The PDK used here is IHP SG13G2 with a modified .lib file: the timing, capacitance and power values were changed, while the .lef, .gds and wire RC files are unchanged. All results below are for the modified .lib, and differ from what the original PDK gives.

--- src/rtl/pwm_ctl_pkg.sv ---
// pwm_ctl_pkg
// Shared types and constants for the PWM update sequencer.
//   seq_state_t          : sequencer FSM states
//   SRC_NORMAL / SRC_STM : source ids, also used as bit indices into request/grant vectors
//   DEF_*                : default parameter values
//   timer_width()        : bits needed to hold a timer value up to timeout-1
package pwm_ctl_pkg;

  typedef enum logic [1:0] {
    ST_IDLE      = 2'd0,
    ST_WAIT_SYNC = 2'd1,
    ST_ISSUE     = 2'd2,
    ST_WAIT_DONE = 2'd3
  } seq_state_t;

  localparam logic SRC_NORMAL = 1'b0;
  localparam logic SRC_STM    = 1'b1;

  localparam int DEF_SYNC_BITS = 9;
  localparam int DEF_TIMEOUT   = 64;
  localparam int DEF_CNT_WIDTH = 16;

  function automatic int timer_width(input int timeout);
    return (timeout > 1) ? $clog2(timeout) : 1;
  endfunction

endpackage

--- src/rtl/rr_arbiter2.sv ---
// rr_arbiter2
// Two-input round-robin arbiter. Produces a combinational one-hot grant and
// remembers which source won last so the other one wins the next tie.
//   i_clk, i_rst_n : clock, asynchronous active-low reset
//   i_req[1:0]     : requests, indexed by SRC_NORMAL / SRC_STM
//   i_commit       : high when the current grant is actually taken
//   o_grant[1:0]   : one-hot grant (all zero when nothing requests)
module rr_arbiter2
  import pwm_ctl_pkg::*;
(
  input  logic       i_clk,
  input  logic       i_rst_n,
  input  logic [1:0] i_req,
  input  logic       i_commit,
  output logic [1:0] o_grant
);

  logic       r_last_grant;
  logic [1:0] w_grant;

  always_comb begin
    w_grant = 2'b00;
    case (i_req)
      2'b01:   w_grant[SRC_NORMAL] = 1'b1;
      2'b10:   w_grant[SRC_STM]    = 1'b1;
      // Tie: whoever did not win last time goes first.
      2'b11:   w_grant = (r_last_grant == SRC_STM) ? 2'b01 : 2'b10;
      default: w_grant = 2'b00;
    endcase
  end

  // Resetting to STM means the very first tie goes to the normal source.
  always_ff @(posedge i_clk or negedge i_rst_n) begin
    if (!i_rst_n) begin
      r_last_grant <= SRC_STM;
    end else if (i_commit && (|i_req)) begin
      r_last_grant <= w_grant[SRC_STM] ? SRC_STM : SRC_NORMAL;
    end
  end

  assign o_grant = w_grant;

endmodule

--- src/rtl/pwm_update_sequencer.sv ---
// pwm_update_sequencer
// Sequences duty/phase updates into the PWM datapath: arbitrates between the
// normal and STM sources, waits for a SYS_TIME boundary so every transducer
// switches on the same phase, fires DIN_VALID, then waits for DOUT_VALID with
// a timeout.
//   CLK, RST_N            : clock, asynchronous active-low reset
//   SYS_TIME              : free-running system time
//   REQ_NORMAL, REQ_STM   : level requests, held until granted
//   GRANT_NORMAL/STM      : one-cycle grant pulses
//   SEL_STM               : duty/phase mux select (1 = STM), held from grant to completion
//   DIN_VALID, DOUT_VALID : preconditioner start pulse / completion pulse
//   BUSY                  : high whenever the sequencer is not idle
//   TIMEOUT_ERR, CLR_ERR  : sticky timeout flag and its clear
//   UPDATE_CNT            : wrapping count of successful updates
module pwm_update_sequencer
  import pwm_ctl_pkg::*;
#(
  parameter int SYNC_BITS = DEF_SYNC_BITS,
  parameter int TIMEOUT   = DEF_TIMEOUT,
  parameter int CNT_WIDTH = DEF_CNT_WIDTH
) (
  input  logic                 CLK,
  input  logic                 RST_N,
  input  logic [63:0]          SYS_TIME,
  input  logic                 REQ_NORMAL,
  input  logic                 REQ_STM,
  output logic                 GRANT_NORMAL,
  output logic                 GRANT_STM,
  output logic                 SEL_STM,
  output logic                 DIN_VALID,
  input  logic                 DOUT_VALID,
  output logic                 BUSY,
  output logic                 TIMEOUT_ERR,
  input  logic                 CLR_ERR,
  output logic [CNT_WIDTH-1:0] UPDATE_CNT
);

  localparam int             TW       = timer_width(TIMEOUT);
  localparam logic [TW-1:0]  TMR_LAST = TW'(TIMEOUT - 1);

  seq_state_t           r_state, w_state_next;
  logic                 r_grant_normal, w_grant_normal_next;
  logic                 r_grant_stm, w_grant_stm_next;
  logic                 r_sel_stm, w_sel_stm_next;
  logic                 r_din_valid, w_din_valid_next;
  logic                 r_busy, w_busy_next;
  logic                 r_timeout_err, w_timeout_err_next;
  logic [CNT_WIDTH-1:0] r_update_cnt, w_update_cnt_next;
  logic [TW-1:0]        r_timer, w_timer_next;

  logic [1:0]           w_req;
  logic [1:0]           w_grant;
  logic                 w_sync;
  logic                 w_unused_time;

  assign w_req[SRC_NORMAL] = REQ_NORMAL;
  assign w_req[SRC_STM]    = REQ_STM;

  // Only the low bits define the update boundary.
  assign w_sync        = (SYS_TIME[SYNC_BITS-1:0] == '0);
  assign w_unused_time = ^SYS_TIME[63:SYNC_BITS];

  // The arbiter only commits its decision while idle, so requests that move
  // after a grant never disturb last_grant mid-sequence.
  rr_arbiter2 u_arb (
    .i_clk    (CLK),
    .i_rst_n  (RST_N),
    .i_req    (w_req),
    .i_commit (r_state == ST_IDLE),
    .o_grant  (w_grant)
  );

  always_comb begin
    w_state_next        = r_state;
    w_grant_normal_next = 1'b0;
    w_grant_stm_next    = 1'b0;
    w_din_valid_next    = 1'b0;
    w_sel_stm_next      = r_sel_stm;
    w_timer_next        = r_timer;
    w_update_cnt_next   = r_update_cnt;
    // A timeout below overrides this, so a set coinciding with a clear wins.
    w_timeout_err_next  = r_timeout_err & ~CLR_ERR;

    case (r_state)
      ST_IDLE: begin
        if (|w_req) begin
          w_grant_normal_next = w_grant[SRC_NORMAL];
          w_grant_stm_next    = w_grant[SRC_STM];
          w_sel_stm_next      = w_grant[SRC_STM];
          w_state_next        = ST_WAIT_SYNC;
        end
      end
      ST_WAIT_SYNC: begin
        // DIN_VALID is registered, so it lands in the ISSUE cycle.
        if (w_sync) begin
          w_din_valid_next = 1'b1;
          w_state_next     = ST_ISSUE;
        end
      end
      ST_ISSUE: begin
        w_timer_next = '0;
        w_state_next = ST_WAIT_DONE;
      end
      ST_WAIT_DONE: begin
        // Completion is checked first so it beats a same-cycle timeout.
        if (DOUT_VALID) begin
          w_update_cnt_next = r_update_cnt + CNT_WIDTH'(1);
          w_state_next      = ST_IDLE;
        end else if (r_timer == TMR_LAST) begin
          w_timeout_err_next = 1'b1;
          w_state_next       = ST_IDLE;
        end else begin
          w_timer_next = r_timer + TW'(1);
        end
      end
      default: w_state_next = ST_IDLE;
    endcase

    w_busy_next = (w_state_next != ST_IDLE);
  end

  always_ff @(posedge CLK or negedge RST_N) begin
    if (!RST_N) begin
      r_state        <= ST_IDLE;
      r_grant_normal <= 1'b0;
      r_grant_stm    <= 1'b0;
      r_sel_stm      <= 1'b0;
      r_din_valid    <= 1'b0;
      r_busy         <= 1'b0;
      r_timeout_err  <= 1'b0;
      r_update_cnt   <= '0;
      r_timer        <= '0;
    end else begin
      r_state        <= w_state_next;
      r_grant_normal <= w_grant_normal_next;
      r_grant_stm    <= w_grant_stm_next;
      r_sel_stm      <= w_sel_stm_next;
      r_din_valid    <= w_din_valid_next;
      r_busy         <= w_busy_next;
      r_timeout_err  <= w_timeout_err_next;
      r_update_cnt   <= w_update_cnt_next;
      r_timer        <= w_timer_next;
    end
  end

  assign GRANT_NORMAL = r_grant_normal;
  assign GRANT_STM    = r_grant_stm;
  assign SEL_STM      = r_sel_stm;
  assign DIN_VALID    = r_din_valid;
  assign BUSY         = r_busy;
  assign TIMEOUT_ERR  = r_timeout_err;
  assign UPDATE_CNT   = r_update_cnt;

endmodule

--- config.mk ---
export PLATFORM = ihp-sg13g2
export DESIGN_NAME = pwm_update_sequencer
export DESIGN_NICKNAME = d
export VERILOG_FILES = /design/src/rtl/pwm_ctl_pkg.sv /design/src/rtl/rr_arbiter2.sv /design/src/rtl/pwm_update_sequencer.sv
export SDC_FILE = /design/constraint.sdc
export NUM_CORES = 1
export LEC_CHECK = 0
export BUFFER_PORTS_ARGS = -buffer_cell sg13g2_buf_4
export CORE_MARGIN = 24
export CORE_UTILIZATION = 40
export CTS_BUF_LIST = sg13g2_buf_16
export DETAILED_ROUTE_END_ITERATION = 16
export GPL_ROUTABILITY_DRIVEN = 0
export LIB_FILES = /design/modified/sg13g2_stdcell_typ_1p20V_25C.lib
export PLACE_DENSITY_LB_ADDON = 0.25
export SKIP_LAST_GASP = 1
export SYNTH_ARGS = -nofsm -noshare
export SYNTH_HDL_FRONTEND = slang
export SYNTH_SLANG_ARGS = --single-unit
--- constraint.sdc ---
create_clock -name CLK -period 1.04 [get_ports CLK]
set_input_delay 0.104 -clock CLK [delete_from_list [all_inputs] [get_ports CLK]]
set_output_delay 0.104 -clock CLK [all_outputs]
set_load 0.1 [all_outputs]
--- ihp-sg13g2_excerpts/config.mk ---
# From ihp-sg13g2/config.mk (excerpt)
# A value set with ?= is a default, which the design's own settings replace.
export DONT_USE_CELLS += \
sg13g2_lgcp_1 \
sg13g2_sighold \
sg13g2_slgcp_1 \
sg13g2_dfrbp_2
export IO_PLACER_V ?= Metal2
export IO_PLACER_H ?= Metal3
export MIN_ROUTING_LAYER    ?= Metal2
export MAX_ROUTING_LAYER    ?= Metal5
--- ihp-sg13g2_excerpts/tech.lef ---
# From ihp-sg13g2/lef/sg13g2_tech.lef (excerpt)
LAYER Metal1
  TYPE ROUTING ;
  DIRECTION HORIZONTAL ;
  PITCH 0.42 ;
  WIDTH 0.16 ;
END Metal1
LAYER Metal2
  TYPE ROUTING ;
  DIRECTION VERTICAL ;
  PITCH 0.48 ;
  WIDTH 0.20 ;
END Metal2
LAYER Metal3
  TYPE ROUTING ;
  DIRECTION HORIZONTAL ;
  PITCH 0.42 ;
  WIDTH 0.20 ;
END Metal3
LAYER Metal4
  TYPE ROUTING ;
  DIRECTION VERTICAL ;
  PITCH 0.48 ;
  WIDTH 0.20 ;
END Metal4
LAYER Metal5
  TYPE ROUTING ;
  DIRECTION HORIZONTAL ;
  PITCH 0.42 ;
  WIDTH 0.20 ;
END Metal5
# From ihp-sg13g2/lef/sg13g2_stdcell.lef (excerpt)
SITE CoreSite
  CLASS CORE ;
  SIZE 0.48 BY 3.78 ;
END CoreSite
--- ihp-sg13g2_excerpts/setRC.tcl ---
# From ihp-sg13g2/setRC.tcl (excerpt)
# Resistance in kohm and capacitance in pF, per um of wire. Final timing uses extracted values instead.
set_layer_rc -layer Metal2 -resistance 2.53519E-03 -capacitance 1.69121E-04
set_layer_rc -layer Metal3 -resistance 1.54329E-03 -capacitance 1.82832E-04
set_layer_rc -layer Metal4 -resistance 6.31424E-04 -capacitance 1.66454E-04
set_layer_rc -layer Metal5 -resistance 6.84051E-04 -capacitance 8.57431E-05
set_wire_rc -signal -resistance 2.07259E-03 -capacitance 1.73072E-04
set_wire_rc -clock -resistance 2.48603E-03 -capacitance 1.44812E-04
--- ihp-sg13g2_excerpts/modified/cells.lib ---
/* modified .lib (not the original values) */
/* An excerpt, not the whole library; the values are the modified ones that the flow read. It holds,
   for a selection of cell families, the type with the most instances after synthesis of the first
   run. It also covers part of the worst setup path after layout of the first run. Delay tables are
   given for some arcs of that path, cut to the rows and columns near its slews and loads. Of an
   arc's conditions, only those that set its delay on the path are kept. The other tables are
   samples, cut to their first index points. Other cells, attributes and tables are omitted. */
/* /design/modified/sg13g2_stdcell_typ_1p20V_25C.lib (modified) */
library (sg13g2_stdcell_typ_1p20V_25C) {
  delay_model : table_lookup;
  capacitive_load_unit (1,pf);
  leakage_power_unit : "1pW";
  time_unit : "1ns";
  voltage_unit : "1V";
  input_threshold_pct_fall : 50;
  input_threshold_pct_rise : 50;
  nom_voltage : 1.2;
  output_threshold_pct_fall : 50;
  output_threshold_pct_rise : 50;
  slew_lower_threshold_pct_fall : 20;
  slew_lower_threshold_pct_rise : 20;
  slew_upper_threshold_pct_fall : 80;
  slew_upper_threshold_pct_rise : 80;
  power_lut_template (POWER_7x7ds1) {
    variable_1 : input_transition_time;
    variable_2 : total_output_net_capacitance;
  }
  lu_table_template (TIMING_DELAY_7x7ds1) {
    variable_1 : input_net_transition;
    variable_2 : total_output_net_capacitance;
  }
  power_lut_template (passive_POWER_7x1ds1) {
    variable_1 : input_transition_time;
  }
  cell (sg13g2_a21oi_1) {
    area : 9.072;
    cell_leakage_power : 107.608;
    pin (Y) {
      direction : "output";
      function : "!((A1*A2)+B1)";
      max_capacitance : 0.3;
      timing () {
        related_pin : "A1";
        timing_sense : negative_unate;
        timing_type : combinational;
        cell_rise (TIMING_DELAY_7x7ds1) {
          index_1 ("0.0186, 0.0966, 0.174");
          index_2 ("0.001, 0.0234, 0.039");
          values ( \
            "0.0562922, 0.214444, 0.322483", \
            "0.0871774, 0.253394, 0.361943", \
            "0.104084, 0.286142, 0.396072" \
          );
        }
      }
      internal_power () {
        related_pin : "B1";
        rise_power (POWER_7x7ds1) {
          index_1 ("0.0186, 0.0966");
          index_2 ("0.001, 0.0234");
          values ( \
            "0.00191816, 0.00230087", \
            "0.00186732, 0.00208801" \
          );
        }
      }
    }
    pin (A1) {
      direction : "input";
      capacitance : 0.0030742;
      rise_capacitance : 0.00304564;
      fall_capacitance : 0.00310276;
    }
    pin (A2) {
      direction : "input";
      capacitance : 0.00311048;
      rise_capacitance : 0.00315774;
      fall_capacitance : 0.00306322;
    }
    pin (B1) {
      direction : "input";
      capacitance : 0.00293586;
      rise_capacitance : 0.00300778;
      fall_capacitance : 0.00286395;
    }
  }
  cell (sg13g2_and3_1) {
    area : 12.7008;
    cell_leakage_power : 190.661;
    pin (X) {
      direction : "output";
      function : "(A*B*C)";
      max_capacitance : 0.3;
      timing () {
        related_pin : "C";
        timing_sense : positive_unate;
        timing_type : combinational;
        cell_rise (TIMING_DELAY_7x7ds1) {
          index_1 ("0.0186, 0.0966");
          index_2 ("0.001, 0.0234, 0.039");
          values ( \
            "0.113263, 0.196156, 0.244673", \
            "0.1452, 0.228812, 0.277221" \
          );
        }
      }
    }
    pin (A) {
      direction : "input";
      capacitance : 0.00220608;
      rise_capacitance : 0.00219988;
      fall_capacitance : 0.00221226;
    }
    pin (B) {
      direction : "input";
      capacitance : 0.00218754;
      rise_capacitance : 0.00222418;
      fall_capacitance : 0.00215089;
    }
    pin (C) {
      direction : "input";
      capacitance : 0.00219456;
      rise_capacitance : 0.00224165;
      fall_capacitance : 0.00214746;
    }
  }
  cell (sg13g2_and4_1) {
    area : 14.5152;
    pin (X) {
      direction : "output";
      function : "(A*B*C*D)";
      max_capacitance : 0.3;
      timing () {
        related_pin : "D";
        timing_sense : positive_unate;
        timing_type : combinational;
        cell_rise (TIMING_DELAY_7x7ds1) {
          index_1 ("0.0186, 0.0966, 0.174, 0.3294");
          index_2 ("0.001, 0.0234");
          values ( \
            "0.153636, 0.244766", \
            "0.184381, 0.275933", \
            "0.206962, 0.299664", \
            "0.241678, 0.337362" \
          );
        }
      }
    }
    pin (A) {
      direction : "input";
      capacitance : 0.0020617;
      rise_capacitance : 0.00205007;
      fall_capacitance : 0.00207333;
    }
    pin (B) {
      direction : "input";
      capacitance : 0.00217134;
      rise_capacitance : 0.00220133;
      fall_capacitance : 0.00214134;
    }
    pin (C) {
      direction : "input";
      capacitance : 0.00216734;
      rise_capacitance : 0.00220542;
      fall_capacitance : 0.00212925;
    }
    pin (D) {
      direction : "input";
      capacitance : 0.00217426;
      rise_capacitance : 0.00222056;
      fall_capacitance : 0.00212795;
    }
  }
  cell (sg13g2_buf_8) {
    area : 23.5872;
    cell_leakage_power : 671.909;
    pin (X) {
      direction : "output";
      function : "A";
      max_capacitance : 2.4;
      timing () {
        related_pin : "A";
        timing_sense : positive_unate;
        timing_type : combinational;
        cell_rise (TIMING_DELAY_7x7ds1) {
          index_1 ("0.0186, 0.0966, 0.174");
          index_2 ("0.001, 0.1872, 0.312");
          values ( \
            "0.0614574, 0.141582, 0.189836", \
            "0.103046, 0.184465, 0.232554", \
            "0.130104, 0.213682, 0.261668" \
          );
        }
      }
    }
    pin (A) {
      direction : "input";
      capacitance : 0.00762354;
      rise_capacitance : 0.00775088;
      fall_capacitance : 0.00749622;
    }
  }
  cell (sg13g2_dfrbpq_1) {
    area : 48.9888;
    cell_leakage_power : 454.359;
    pin (Q) {
      direction : "output";
      function : "IQ";
      max_capacitance : 0.3;
    }
    pin (CLK) {
      direction : "input";
      capacitance : 0.00213265;
      rise_capacitance : 0.0022864;
      fall_capacitance : 0.00195328;
      internal_power () {
        rise_power (passive_POWER_7x1ds1) {
          index_1 ("0.0186, 0.0966");
          values ( \
            "0.015576, 0.0150313" \
          );
        }
      }
    }
    pin (D) {
      direction : "input";
      capacitance : 0.00109311;
      rise_capacitance : 0.00108534;
      fall_capacitance : 0.00110088;
    }
    pin (RESET_B) {
      direction : "input";
      capacitance : 0.00391673;
      rise_capacitance : 0.00392437;
      fall_capacitance : 0.00391035;
    }
    ff (IQ,IQN) {
      clear : "RESET_B'";
      clocked_on : "CLK";
      next_state : "D";
    }
  }
  cell (sg13g2_dfrbpq_2) {
    area : 50.8032;
    pin (Q) {
      direction : "output";
      function : "IQ";
      max_capacitance : 0.6;
      timing () {
        related_pin : "CLK";
        timing_sense : non_unate;
        timing_type : rising_edge;
        cell_rise (TIMING_DELAY_7x7ds1) {
          index_1 ("0.0186, 0.0966, 0.174");
          index_2 ("0.001, 0.0468");
          values ( \
            "0.128959, 0.184219", \
            "0.157872, 0.213124", \
            "0.177651, 0.232891" \
          );
        }
      }
    }
    pin (CLK) {
      direction : "input";
      capacitance : 0.00213988;
      rise_capacitance : 0.00229388;
      fall_capacitance : 0.0019602;
    }
    pin (D) {
      direction : "input";
      capacitance : 0.00109593;
      rise_capacitance : 0.00108826;
      fall_capacitance : 0.00110359;
    }
    pin (RESET_B) {
      direction : "input";
      capacitance : 0.00395065;
      rise_capacitance : 0.00395863;
      fall_capacitance : 0.00394401;
    }
    ff (IQ,IQN) {
      clear : "RESET_B'";
      clocked_on : "CLK";
      next_state : "D";
    }
  }
  cell (sg13g2_inv_1) {
    area : 5.4432;
    cell_leakage_power : 63.0032;
    pin (Y) {
      direction : "output";
      function : "!(A)";
      max_capacitance : 0.3;
      timing () {
        related_pin : "A";
        timing_sense : negative_unate;
        timing_type : combinational;
        cell_rise (TIMING_DELAY_7x7ds1) {
          index_1 ("0.0186, 0.0966, 0.174");
          index_2 ("0.001, 0.0234, 0.039");
          values ( \
            "0.0168631, 0.0696155, 0.105072", \
            "0.0326634, 0.104451, 0.14132", \
            "0.0405566, 0.132045, 0.173214" \
          );
        }
      }
    }
    pin (A) {
      direction : "input";
      capacitance : 0.00278143;
      rise_capacitance : 0.00283162;
      fall_capacitance : 0.00273124;
    }
  }
  cell (sg13g2_nand2_1) {
    area : 7.2576;
    cell_leakage_power : 84.4954;
    pin (Y) {
      direction : "output";
      function : "!(A*B)";
      max_capacitance : 0.3;
      timing () {
        related_pin : "A";
        timing_sense : negative_unate;
        timing_type : combinational;
        cell_rise (TIMING_DELAY_7x7ds1) {
          index_1 ("0.0186, 0.0966");
          index_2 ("0.001, 0.0234");
          values ( \
            "0.0199918, 0.0764371", \
            "0.0384609, 0.113971" \
          );
        }
      }
    }
    pin (A) {
      direction : "input";
      capacitance : 0.00225103;
      rise_capacitance : 0.00228356;
      fall_capacitance : 0.00221849;
    }
    pin (B) {
      direction : "input";
      capacitance : 0.00232293;
      rise_capacitance : 0.0024149;
      fall_capacitance : 0.00223096;
    }
  }
  cell (sg13g2_nor2_1) {
    area : 7.2576;
    cell_leakage_power : 102.825;
    pin (Y) {
      direction : "output";
      function : "!(A+B)";
      max_capacitance : 0.3;
      timing () {
        related_pin : "A";
        timing_sense : negative_unate;
        timing_type : combinational;
        cell_rise (TIMING_DELAY_7x7ds1) {
          index_1 ("0.0186, 0.0966, 0.174");
          index_2 ("0.001, 0.0234");
          values ( \
            "0.0348168, 0.143521", \
            "0.0544568, 0.169353", \
            "0.0651284, 0.191893" \
          );
        }
      }
    }
    pin (A) {
      direction : "input";
      capacitance : 0.00258458;
      rise_capacitance : 0.00256035;
      fall_capacitance : 0.0026088;
    }
    pin (B) {
      direction : "input";
      capacitance : 0.0024812;
      rise_capacitance : 0.00254385;
      fall_capacitance : 0.00241854;
    }
  }
  cell (sg13g2_o21ai_1) {
    area : 9.072;
    cell_leakage_power : 188.694;
    pin (Y) {
      direction : "output";
      function : "!((A1+A2)*B1)";
      max_capacitance : 0.3;
      timing () {
        related_pin : "A1";
        timing_sense : negative_unate;
        timing_type : combinational;
        cell_rise (TIMING_DELAY_7x7ds1) {
          index_1 ("0.0186, 0.0966");
          index_2 ("0.001, 0.0234");
          values ( \
            "0.0574837, 0.192319", \
            "0.0819995, 0.220188" \
          );
        }
      }
    }
    pin (A1) {
      direction : "input";
      capacitance : 0.00354013;
      rise_capacitance : 0.00363739;
      fall_capacitance : 0.00344287;
    }
    pin (A2) {
      direction : "input";
      capacitance : 0.00350763;
      rise_capacitance : 0.00370392;
      fall_capacitance : 0.00331134;
    }
    pin (B1) {
      direction : "input";
      capacitance : 0.00337011;
      rise_capacitance : 0.0034646;
      fall_capacitance : 0.00327562;
    }
  }
  cell (sg13g2_or3_1) {
    area : 12.7008;
    cell_leakage_power : 151.185;
    pin (X) {
      direction : "output";
      function : "(A+B+C)";
      max_capacitance : 0.3;
      timing () {
        related_pin : "A";
        timing_sense : positive_unate;
        timing_type : combinational;
        cell_rise (TIMING_DELAY_7x7ds1) {
          index_1 ("0.0186, 0.0966, 0.174");
          index_2 ("0.001, 0.0234");
          values ( \
            "0.0735943, 0.150705", \
            "0.120204, 0.197764", \
            "0.151892, 0.230697" \
          );
        }
      }
    }
    pin (A) {
      direction : "input";
      capacitance : 0.00264611;
      rise_capacitance : 0.00265691;
      fall_capacitance : 0.00263533;
    }
    pin (B) {
      direction : "input";
      capacitance : 0.00257818;
      rise_capacitance : 0.00261567;
      fall_capacitance : 0.0025407;
    }
    pin (C) {
      direction : "input";
      capacitance : 0.00245114;
      rise_capacitance : 0.00254938;
      fall_capacitance : 0.00235292;
    }
  }
  cell (sg13g2_xnor2_1) {
    area : 14.5152;
    cell_leakage_power : 161.657;
    pin (Y) {
      direction : "output";
      function : "!(A^B)";
      max_capacitance : 0.3;
      internal_power () {
        related_pin : "B";
        rise_power (POWER_7x7ds1) {
          index_1 ("0.0186, 0.0966, 0.174");
          index_2 ("0.001, 0.0234");
          values ( \
            "0.00747738, 0.0074463", \
            "0.00716042, 0.00730861", \
            "0.00716567, 0.00732172" \
          );
        }
      }
    }
    pin (A) {
      direction : "input";
      capacitance : 0.00427256;
      rise_capacitance : 0.00429778;
      fall_capacitance : 0.00424734;
    }
    pin (B) {
      direction : "input";
      capacitance : 0.00386712;
      rise_capacitance : 0.0038833;
      fall_capacitance : 0.00385093;
    }
  }
  cell (sg13g2_xor2_1) {
    area : 14.5152;
    pin (X) {
      direction : "output";
      function : "(A^B)";
      max_capacitance : 0.3;
      timing () {
        related_pin : "B";
        timing_sense : positive_unate;
        timing_type : combinational;
        when : "!A";
        cell_rise (TIMING_DELAY_7x7ds1) {
          index_1 ("0.0186, 0.0966, 0.174");
          index_2 ("0.001, 0.0234, 0.039");
          values ( \
            "0.0538983, 0.14641, 0.210396", \
            "0.0764467, 0.170522, 0.23505", \
            "0.091777, 0.185907, 0.250428" \
          );
        }
      }
    }
    pin (A) {
      direction : "input";
      capacitance : 0.00436641;
      rise_capacitance : 0.00441837;
      fall_capacitance : 0.00431443;
    }
    pin (B) {
      direction : "input";
      capacitance : 0.00390306;
      rise_capacitance : 0.00396475;
      fall_capacitance : 0.00384138;
    }
  }
}
The following results are with the modified .lib, not the original.
# == After elaboration in Yosys (flattened, before gate mapping) ==
# Cells that the tools add are included.
# W data, S select, Z words.
# totals
reg_bits,31
input_bits,70
# classes
add_sub_neg,2
n_eq_ne,9
muxes,21
n_bitwise,2
reduce_logical,9
# op_table
cell,n
$add A16 B1 Y16 const B,1
$mux W6,2
$pmux W6 S2,1
$mux W1,10
$mux W2,5
$logic_not A9 Y1,1
$eq A2 B2 Y1 const B,4
$pmux W2 S4,1
$add A6 B1 Y6 const B,1
$eq A6 B6 Y1 const B,1
$eq A2 B1 Y1 const B,2
$ne A2 B2 Y1 const B,2
$pmux W1 S2,2
$reduce_and A2 Y1,2
$reduce_bool A2 Y1,2
$reduce_and A3 Y1,1
$logic_not A2 Y1,1
$reduce_or A2 Y1,1
$and A1 B1 Y1,1
$logic_and A1 B1 Y1,1
$not A1 Y1,1

# == Depth between registers and ports, before layout ==
# Gate-level depths: netlist of the first run.
# logic_depth
depth_word,5
depth_mapped,7

# == By module ==
# Synthesis of the first run repeated with hierarchy kept, for this count alone.
# hier_totals
hier_cells,138
area_unflattened_um2,2574.6
# by_module_without_submodules
mod,n_inst,cells_each,area_each_um2
pwm_update_sequencer,1,130,2465.8
rr_arbiter2,1,8,108.9

# == Least setup slack after synthesis of the first run ==
# Ideal clock, no wire load.
# synth_path
path_kind,register to register
start,"register r_update_cnt[0], in the netlist UPDATE_CNT[0]"
end,"register r_update_cnt[9], in the netlist UPDATE_CNT[9]"
setup_time_ns,0.097
arrival_ns,1.159
required_time_ns,0.943
slack_ns,-0.216
stages_incl_launch_ff,7
n_path_buf,2
period_less_slack_ns,1.256
cell_sequence,dfrbpq_1 > and4_1 > buf_8 > and3_1 > buf_8 > and4_1 > xor2_1
# synth_via
elab_chain_cells,1
# synth_rtl
element,line_no,source
"start, declared",pwm_update_sequencer.sv:48,"logic [CNT_WIDTH-1:0] r_update_cnt, w_update_cnt_next;"
"start signal, assigned",pwm_update_sequencer.sv:141,r_update_cnt <= w_update_cnt_next;
$add A16 B1 Y16,pwm_update_sequencer.sv:107,w_update_cnt_next = r_update_cnt + CNT_WIDTH'(1);
# Every way passes these cells.
# A chain may end at the register's enable or synchronous reset.

# == Worst setup path after layout of the first run ==
# layout_path
start,"register r_update_cnt[1], in the netlist UPDATE_CNT[1]"
end,"register r_update_cnt[9], in the netlist UPDATE_CNT[9]"
# The elaborated chain is that of the path after synthesis.

# == The excerpt's cells in the synthesized netlist of the first run ==
# synth_cells_by_type
cell,n,total_area_um2
dfrbpq_1,31,1518.7
nand2_1,14,101.6
nor2_1,14,101.6
xnor2_1,12,174.2
a21oi_1,12,108.9
inv_1,8,43.5
xor2_1,4,58.1
and3_1,4,50.8
o21ai_1,4,36.3
buf_8,3,70.8
and4_1,3,43.5
or3_1,1,12.7
types not in the excerpt (9),27,254.0
total,137,2574.6

# == Cell delays on the worst setup path of the routed design of the first run ==
# Loads are pin plus wire capacitance. Wire resistance can move a delay away from a plain table lookup.
# layout_launch
path_kind,register to register
launch_clk_at_ns,0.1652
# layout_arcs
cell,pins,edges,wire_delay_in_ns,input_transition_ns,output_load_pF,cell_delay_ns
dfrbpq_2,CLK -> Q,rise -> rise,0.0000,0.0216,0.0210,0.1540
and4_1,D -> X,rise -> rise,0.0003,0.0422,0.0113,0.2050
and3_1,C -> X,rise -> rise,0.0001,0.0756,0.0205,0.2091
and4_1,D -> X,rise -> rise,0.0002,0.1083,0.0055,0.2062
xor2_1,B -> X,rise -> rise,0.0000,0.0521,0.0048,0.0792
# layout_capture
arrival_ns,1.0193
required_time_ns,1.1136
slack_ns,0.0943

The following results are with the modified .lib, not the original.
==> out/metrics.cfg, run 1 <==
[run_status]
outcome = finished, final reports clean

[drt]
dr.pass1.iters = 4
wl_um = 4660
num_vias = 1096
antenna_left = 0
drt_iter0_drc = 46
viasPerCell = 5.56
wl_per_cell_um = 23.7
drc = 0

[clock_tree]
clk_pin_slew_worst_paths_ns = 0.02
cts_max_path_buffers = 2
cts_resized = 0
postCtsSetupRepairBufs = 0
numCtsBuffers = 9
clk_latency_ns = 0.17
clock_sinks = 31
cts_hold_buf = 0
clockRootBuffer = buf_16
cts_tree = done
htree_levels = 3

[min_path]
hold_end = GRANT_STM$_DFF_PN0_
holdPathStages = 2
worstHoldStart = REQ_NORMAL
hp-class = primary input to flip-flop

[synth]
synth-compound-area-share_pct = 6.06
synth_top_area_share_pct = 59.0
synth_seq_cells = 31
synthCells = 137
yosysUniqueCellTypes = 21
ys_seq_area_share_pct = 59.0
synth_xor_area_share_pct = 9.02
yosys.area.top_type = dfrbpq_1
synth-simple-area-share_pct = 21.2
synth.avg_cell_area_um2 = 18.8
synth_mux_area_share_pct = 0
synth_comb_area_leader = simple AND/OR/NAND/NOR gates
yosysWarnings = 1
synth.cell_area_mm2 = 0.00257
synth_nets = 207
synth_area_leaders = dfrbpq_1 (59%), xnor2_1 (6.8%), a21oi_1 (4.2%)

[critical_path]
reg2reg_from = UPDATE_CNT[1]$_DFFE_PN0P_
cp-end-kind = flip-flop
worstSetupPathType = flip-flop to flip-flop
critPathLaunchType = flip-flop
cp.required_ns = 1.11
worstPathMaxFanout = 5
rrSetupSlack_ns = 0.09
r2r_cells = 4
r2r_end = UPDATE_CNT[9]$_DFFE_PN0P_
cp.arrival_ns = 1.02

[final_layout]
fin_cells = 197
largest_reg_flops = 16
drive_above_1_share_pct = 25.9
final_nets = 262
area_growth_pct = 39.0
diodes = 0

[floorplanning]
nWellTaps = 0
die_area_mm2 = 0.0164
fp.coreArea_mm2 = 0.00606
io_pins = 92
num_rows = 20
fp.dieW_um = 128
die_y_um = 128
start_util_pct = 42.5

[timing]
report.final.slew_viol_count = 0
period_needed_ns = 0.946
relSlewSlack_pct = 93.6
drv_fanout = 0
setup_violations = 0
post-route-period-util_pct = 90.9
worst_pin_slew_ns = 0.160
hold_viol_final = 0
rsz0062_at_grt = no
finalSetupTns_ns = 0
max_freq_ghz = 1.06
finClkSkew_ns = 0.00510

[power_and_ir_drop]
p_sw_mw = 0.758
sequentialPowerShare_pct = 54.7
pwr-share-comb_pct = 9.8
swShare_pct = 16.1
p_leak_nw = 223
clockPowerShare_pct = 35.5
p_int_mw = 3.95
vdd_drop_max_mv = 4.91
p_per_area_mw_per_mm2 = 1320

[placement]
place_inst = 181
hpwl_um = 3740
port_buffers = 36

[grt]
grt_usage_pct = 4.28
antenna_found_initial = 0
grt_max_degree = 9
grt_pass1_vias = 1172
grt_pass1_wl_um = 7620
overflow = 0

[run]
maxCapViolations = 0

==> power groups by stage <==
stage                     registers (mW)  logic [mW]  clock network (mW)
after global placement              2.59       0.457                   0
final                               2.58       0.460                1.67
after detailed placement            2.59       0.467                   0
after CTS                           2.58       0.468                1.70
after floorplan                     2.78       0.126                   0
after global routing                2.59       0.495                1.75
==> metrics by stage <==
step | setup WS [ns] | cell area (µm²) | util, % | hold WS (ns) | power [mW]
floorplan | -0.0701 | 2580 | - | 0.178 | 2.90
global route | 0.0446 | 3580 | 59.0 | 0.101 | 4.84
finish | 0.0943 | 3580 | 59.0 | 0.104 | 4.71
CTS | 0.105 | 3580 | 59.0 | 0.0944 | 4.74
detailed placement | 0.105 | 3130 | 51.7 | 0.200 | 3.06
global placement | 0.0990 | 3130 | 51.7 | 0.197 | 3.05
==> synthesized netlist by cell type <==
master and n:
a22oi_1 1, nand2b_1 3, and3_1 4, buf_1 1, nand4_1 3, and2_1 1, nand2_1 14, or3_1 1
xnor2_1 12, o21ai_1 4, buf_8 3, a21oi_1 12, dfrbpq_1 31, nor3_1 3, nand3_1 9, nor4_1 2
and4_1 3, nor2_1 14, xor2_1 4, inv_1 8, nor2b_1 4
==> how the worst max path moves through the flow <==
stage	from	end	slack [ns]	depth (start not counted)
2_1_floorplan	UPDATE_CNT[0]$_DFFE_PN0P_	UPDATE_CNT[9]$_DFFE_PN0P_	-0.07	6
3_3_place_gp	DOUT_VALID	UPDATE_CNT[15]$_DFFE_PN0P_	0.1	6
3_5_place_dp	DOUT_VALID	UPDATE_CNT[15]$_DFFE_PN0P_	0.10	6
4_1_cts	UPDATE_CNT[1]$_DFFE_PN0P_	UPDATE_CNT[9]$_DFFE_PN0P_	0.11	4
5_1_grt	r_state[1]$_DFF_PN0_	UPDATE_CNT[9]$_DFFE_PN0P_	0.04	4
6_report	UPDATE_CNT[1]$_DFFE_PN0P_	UPDATE_CNT[9]$_DFFE_PN0P_	0.09	4
==> layout by cell type (no fill, tap or decap), types with 5 or more instances in the layout <==
cell type	Yosys	final
xnor2_1	12	12
nand3_1	9	9
nor2_1	14	14
buf_1	1	11
a21oi_1	12	12
inv_1	8	15
buf_4	0	36
dfrbpq_2	0	5
dfrbpq_1	31	26
buf_16	0	9
nand2_1	14	14
==> worst max-delay path, cell delays in order, from the launching register on <==
cell	delay, ns
dfrbpq_2	0.15
and4_1	0.20
and3_1	0.21
and4_1	0.21
xor2_1	0.08
==> metal layers <==
metal	track usage (%)	up-vias	wire, µm
Metal4	0	0	6
Metal3	6.46	2	1870
Metal5	0	-	0
Metal2	11.3	490	2780
Metal1	-	604	-
==> cell families after synthesis <==
group                     Yosys count
and+or+nand+nor                    61
DFF                                31
AOI/OAI and AO/OA                  17
xor gates and xnor gates           16
buffers and inverters              12
==> cell type report <==
class | instances | area (µm²)
multi-input cells | 94 | 934
inverters | 8 | 43.5
clock inverters | 7 | 38.1
fillers | 302 | 2480
flip-flops and latches | 31 | 1530
clock buffers | 9 | 408
repair buffers | 48 | 626
Note: power is estimated with default switching activity, not from simulation.
==> run 2, diff against run 1 <==
Settings changed: BUFFER_PORTS_ARGS -buffer_cell sg13g2_buf_4 to default, CORE_UTILIZATION 40 to 50, DONT_BUFFER_PORTS from default to 1, REMOVE_ABC_BUFFERS from default to 1.
The following results are with the modified .lib, not the original.
==> run 2 against run 1 <==
  * Hold slack worse by 0.091 ns
  * Register-to-register slack barely moved
  * Fmax increased by 0.48%
  * Clock skew down 0.0027 ns
  * Global-route usage rose by 0.18 points
  * Routed wire length down 7.7%
  * Sequential share of layout area rose by 6.1 points
  * Utilization up 4.9 points
  * First-iteration DRC count increased by 2.2%
  * Die area is 13% lower
  * Largest power group unchanged
  * Worst setup slack improved by 0.0045 ns
  * Critical path depth rose by 1
  * Critical path type unchanged
==> out/metrics.cfg, run 2 (same netlist as run 1, synthesis figures left out) <==
[run_status]
outcome = finished, final reports clean

[grt]
grt_max_degree = 32  ; +23
overflow = 0  ; unchanged
grt_usage_pct = 4.46  ; +0.18 points
grt_pass1_vias = 1106  ; -5.6%
antenna_found_initial = 0  ; unchanged
grt_pass1_wl_um = 6840  ; -10%

[final_layout]
fin_cells = 166  ; -16%
area_growth_pct = 20.8
largest_reg_flops = 16  ; unchanged
finish.utilization_pct = 63.9  ; +4.9 points
final_nets = 237  ; -9.5%
layout_commonest_cell = dfrbpq_1
diodes = 0  ; unchanged
final_area_mm2 = 0.00311  ; -13%
mostFrequentLayoutCells = dfrbpq_1 (31), nand2_1 (14), nor2_1 (14)
drive_above_1_share_pct = 13.9  ; -12 points

[clock_tree]
clock_sinks = 31  ; unchanged
numCtsBuffers = 9  ; unchanged
htree_levels = 3  ; unchanged
postCtsSetupRepairBufs = 0  ; unchanged
clockRootBuffer = buf_16
cts_tree = done
clk_pin_slew_worst_paths_ns = 0.02  ; about the same
cts_max_path_buffers = 2  ; unchanged
clk_latency_ns = 0.17  ; about the same

[floorplanning]
nWellTaps = 0  ; unchanged
die_area_mm2 = 0.0143  ; -13%
io_pins = 92  ; unchanged
die_y_um = 120  ; -6.6%
num_rows = 18  ; -10%
fp.coreArea_mm2 = 0.00487  ; -20%
fp.dieW_um = 120  ; -6.6%
start_util_pct = 52.9  ; +10 points

[power_and_ir_drop]
p_per_area_mw_per_mm2 = 1470  ; +11%
p_leak_nw = 159  ; -29%
vdd_drop_max_mv = 6.88  ; +40%
total_power_mw = 4.56  ; -3.2%

[timing]
period_needed_ns = 0.941  ; -0.00454 ns
finClkSkew_ns = 0.00240  ; -0.00270 ns
drv_fanout = 0  ; unchanged
worst_pin_slew_ns = 0.511  ; +0.350 ns
hold_viol_final = 0  ; unchanged
worst_hold_slack_ns = 0.0128  ; -0.0912 ns
setup_violations = 0  ; unchanged
finalSetupTns_ns = 0  ; unchanged
max_freq_ghz = 1.06  ; +0.48%
rsz0062_at_grt = no
report.final.slew_viol_count = 0  ; unchanged
relSlewSlack_pct = 79.6  ; -14 points
post-route-period-util_pct = 90.5  ; -0.44 points
worst_slack_ns = 0.0988  ; +0.00454 ns

[critical_path]
rrSetupSlack_ns = 0.1  ; about the same
critPathSlowestCell = and4_1
worstSetupPathType = flip-flop to flip-flop
critPathLaunchType = flip-flop
cpLargestDelayFamily = simple AND/OR/NAND/NOR gates
slowest_delay_ns = 0.20  ; about the same
cp.required_ns = 1.12  ; about the same
critical_path.cell_chain = and4_1, and3_2, buf_2, nand4_1, xnor2_1
worstPathMaxFanout = 6  ; +1
critPathBufInv = 1  ; +1
cp.arrival_ns = 1.02  ; about the same
cp-end-kind = flip-flop

[run]
maxCapViolations = 0  ; unchanged

[min_path]
hp-class = primary input to asynchronous set/reset pin

[drt]
dr.pass1.iters = 3  ; -1
wl_per_cell_um = 25.9  ; +9.5%
drt_iter0_drc = 47  ; +2.2%
viasPerCell = 6.20  ; +11%
wl_um = 4300  ; -7.7%
drc = 0  ; unchanged
antenna_left = 0  ; unchanged
num_vias = 1029  ; -6.1%

[placement]
port_buffers = 0  ; -100%
place_inst = 155  ; -14%
hpwl_um = 3240  ; -13%
dpl-instance-area_mm2 = 0.00268  ; -14%
place_ws_ns = 0.0734  ; -0.0312 ns

-- run 2: cell types whose count changed in the layout (fill, tap and decap cells not counted), sizes merged --
cell / before / now
dlygate4sd3: 0 / 1
buf: 57 / 31
inv: 15 / 9
-- run 2: worst reg2reg max path: stages, from the launching register on --
cell and delay [ns]:
dfrbpq_1 0.14, and4_1 0.20, and3_2 0.20, buf_2 0.12
nand4_1 0.11, xnor2_1 0.08
-- run 2: timing repair --
action                                  in CTS  in global routing
gates resized for setup                      0                  2
endpoints found under the setup margin       0                  2
hold buffers                                 1                  0
endpoints found under the hold margin        1                  0
-- run 2: per-layer routing --
layer / vias up / wire length [µm] / global-route usage, %
Metal2: 475 / 2520 / 12.2
Metal1: 548 / - / -
Metal3: 6 / 1750 / 6.36
Metal4: 0 / 28 / 0
Metal5: - / 0 / 0
-- run 2: cell type report --
cell class                      count  area (µm²)
Timing Repair Buffer               23         200
Inverter                            8        43.5
Sequential cell                    31        1520
Clock buffer                        9         408
Clock inverter                      1        5.44
Multi-Input combinational cell     94         934
Fill cell                         228        1760
-- run 2: power breakdown --
part | internal, mW | switching [mW] | total [mW]
clock network | 1.25 | 0.362 | 1.62
logic | 0.0957 | 0.275 | 0.371
registers | 2.51 | 0.0653 | 2.57
total | 3.86 | 0.703 | 4.56
-- run 2: worst paths after layout --
path                                                  from  cells past startpoint                         end
worst max-delay path             UPDATE_CNT[2]$_DFFE_PN0P_                      5  UPDATE_CNT[15]$_DFFE_PN0P_
worst min-delay path                                 RST_N                      0      r_timer[1]$_DFFE_PN0P_
worst max register to register   UPDATE_CNT[2]$_DFFE_PN0P_                      5  UPDATE_CNT[15]$_DFFE_PN0P_
worst min register to register  UPDATE_CNT[15]$_DFFE_PN0P_                      1  UPDATE_CNT[15]$_DFFE_PN0P_
max in group asynchronous                            RST_N                      0      r_timer[4]$_DFFE_PN0P_
min in group CLK                                DOUT_VALID                      2   UPDATE_CNT[0]$_DFFE_PN0P_
==> run 3, diff against run 2 <==
Settings changed: CELL_PAD_IN_SITES_DETAIL_PLACEMENT from default to 1, CELL_PAD_IN_SITES_GLOBAL_PLACEMENT from default to 2, CORE_MARGIN 24 to 30, CORE_UTILIZATION 50 to 33.
The following results are with the modified .lib, not the original.
==> run 3 against run 2 <==
  * Sequential share of layout area grew 0.14 points
  * Utilization is 23 points lower
  * Routed wire length increased by 15%
  * Flip-flop and latch count unchanged
  * Critical path type unchanged
  * Largest power group unchanged
==> out/metrics.cfg, run 3 (same netlist as run 1, synthesis figures left out) <==
[clock_tree]
clock_sinks = 31  ; unchanged
clockRootBuffer = buf_16
htree_levels = 3  ; unchanged
cts_hold_buf = 0  ; -1
cts_tree = done
clk_latency_ns = 0.17  ; about the same
numCtsBuffers = 9  ; unchanged
cts_max_path_buffers = 2  ; unchanged
clk_pin_slew_worst_paths_ns = 0.02  ; about the same

[drt]
wl_metal3_um = 2070  ; +18%
wl_metal4_um = 43  ; +54%
viasPerCell = 6.30  ; +1.6%
route.layer.metal2.wl_um = 2830  ; +12%
antenna_left = 0  ; unchanged
num_vias = 1045  ; +1.6%
dr.pass1.iters = 4  ; +1
drt_iter0_drc = 37  ; -21%
wl_um = 4950  ; +15%
wl_per_cell_um = 29.8  ; +15%
drc = 0  ; unchanged

[timing]
post-route-period-util_pct = 91.5  ; +1.0 points
worst_pin_slew_ns = 0.516  ; +0.00502 ns
max_freq_ghz = 1.05  ; -1.1%
period_needed_ns = 0.952  ; +0.0108 ns
relSlewSlack_pct = 79.4  ; -0.20 points
finClkSkew_ns = 0.00131  ; -0.00108 ns
report.final.slew_viol_count = 0  ; unchanged
hold_viol_final = 0  ; unchanged
setup_violations = 0  ; unchanged
drv_fanout = 0  ; unchanged
worst_slack_ns = 0.0880  ; -0.0108 ns
rsz0062_at_grt = no

[critical_path]
cp.required_ns = 1.12  ; about the same
worstSetupPathType = flip-flop to flip-flop
critPathLaunchType = flip-flop
worstPathMaxFanout = 6  ; unchanged
cp-end-kind = flip-flop
cp.arrival_ns = 1.03  ; about the same

[final_layout]
largest_reg_flops = 16  ; unchanged
finish.utilization_pct = 40.6  ; -23 points
area_growth_pct = 20.4
mostFrequentLayoutCells = dfrbpq_1 (31), nand2_1 (14), nor2_1 (14)
diodes = 0  ; unchanged
drive_above_1_share_pct = 13.3  ; -0.60 points
final_nets = 237  ; unchanged
layout_commonest_cell = dfrbpq_1

[run]
maxCapViolations = 0  ; unchanged

[floorplanning]
die_y_um = 148  ; +24%
io_pins = 92  ; unchanged
fp.dieW_um = 148  ; +24%
fp.coreArea_mm2 = 0.00764  ; +57%
num_rows = 23  ; +5
start_util_pct = 33.7  ; -19 points
nWellTaps = 0  ; unchanged
die_area_mm2 = 0.0220  ; +53%

[grt]
antenna_found_initial = 0  ; unchanged
grt_pass1_wl_um = 7650  ; +12%
grt_usage_pct = 3.24  ; -1.2 points
grt_max_degree = 32  ; unchanged
overflow = 0  ; unchanged
grt_pass1_vias = 1152  ; +4.2%

[placement]
place_ws_ns = 0.0409  ; -0.0325 ns
port_buffers = 0  ; unchanged
hpwl_um = 3920  ; +21%

[run_status]
outcome = finished, final reports clean

[power_and_ir_drop]
p_per_area_mw_per_mm2 = 1480  ; +0.63%
p_leak_nw = 354  ; +120%
total_power_mw = 4.58  ; +0.34%
vdd_drop_max_mv = 9.76  ; +42%

[min_path]
hp-class = primary input to asynchronous set/reset pin

==> run 3: changes by cell type in the layout (fill, tap and decap cells not counted), sizes merged <==
cell and change:
buf +1, dlygate4sd3 -1
==> run 3: worst paths after layout <==
kind / startpoint / to / slack [ns] / cells after the start
min: RST_N / r_timer[5]$_DFFE_PN0P_ / 0.01 / 0
max in group asynchronous: RST_N / GRANT_NORMAL$_DFF_PN0_ / 1.01 / 0
min in group CLK: REQ_NORMAL / GRANT_STM$_DFF_PN0_ / 0.02 / 1
min reg2reg: UPDATE_CNT[15]$_DFFE_PN0P_ / UPDATE_CNT[15]$_DFFE_PN0P_ / 0.20 / 1
max: r_state[0]$_DFF_PN0_ / UPDATE_CNT[15]$_DFFE_PN0P_ / 0.09 / 5
max reg2reg: r_state[0]$_DFF_PN0_ / UPDATE_CNT[15]$_DFFE_PN0P_ / 0.09 / 5
==> run 3: critical path, stage by stage (launching register included) <==
cell and delay, ns:
dfrbpq_1 0.17, and4_1 0.20, and3_1 0.19, buf_2 0.13, nand4_1 0.11, xnor2_1 0.07
==> run 3: where the power goes <==
| group | switching, mW | internal, mW |
|---|---|---|
| Combinational | 0.278 | 0.0946 |
| Clock | 0.375 | 1.25 |
| Sequential | 0.0665 | 2.51 |
| Total | 0.719 | 3.86 |
==> run 3: what timing repair did <==
item | CTS | global route
resized for setup | 0 | 1
setup buffers | 0 | 0
setup endpoints to repair | 0 | 3
==> run 3: layout make-up <==
type | count | area, µm²
Timing Repair Buffer | 23 | 191
Clock inverter | 1 | 5.44
Fill cell | 516 | 4540
Clock buffer | 9 | 408
Multi-Input combinational cell | 94 | 934
Inverter | 8 | 43.5
Sequential cell | 31 | 1520
==> run 3: through the flow <==
step	hold WS [ns]	setup TNS (ns)	instances	instance area, µm²
CTS	0.0128	0	166	3100
detailed placement	0.196	0	156	2690
global placement	0.193	0	156	2690
finish	0.0129	0	166	3100
floorplan	0.178	-0.700	133	2500
global route	0.0124	0	166	3100
==> run 3: routing by layer <==
layer	part of all wire, %	track usage, %
Metal3	42	5.15
Metal2	57	8.16
Metal4	0.87	0
Metal5	0	0
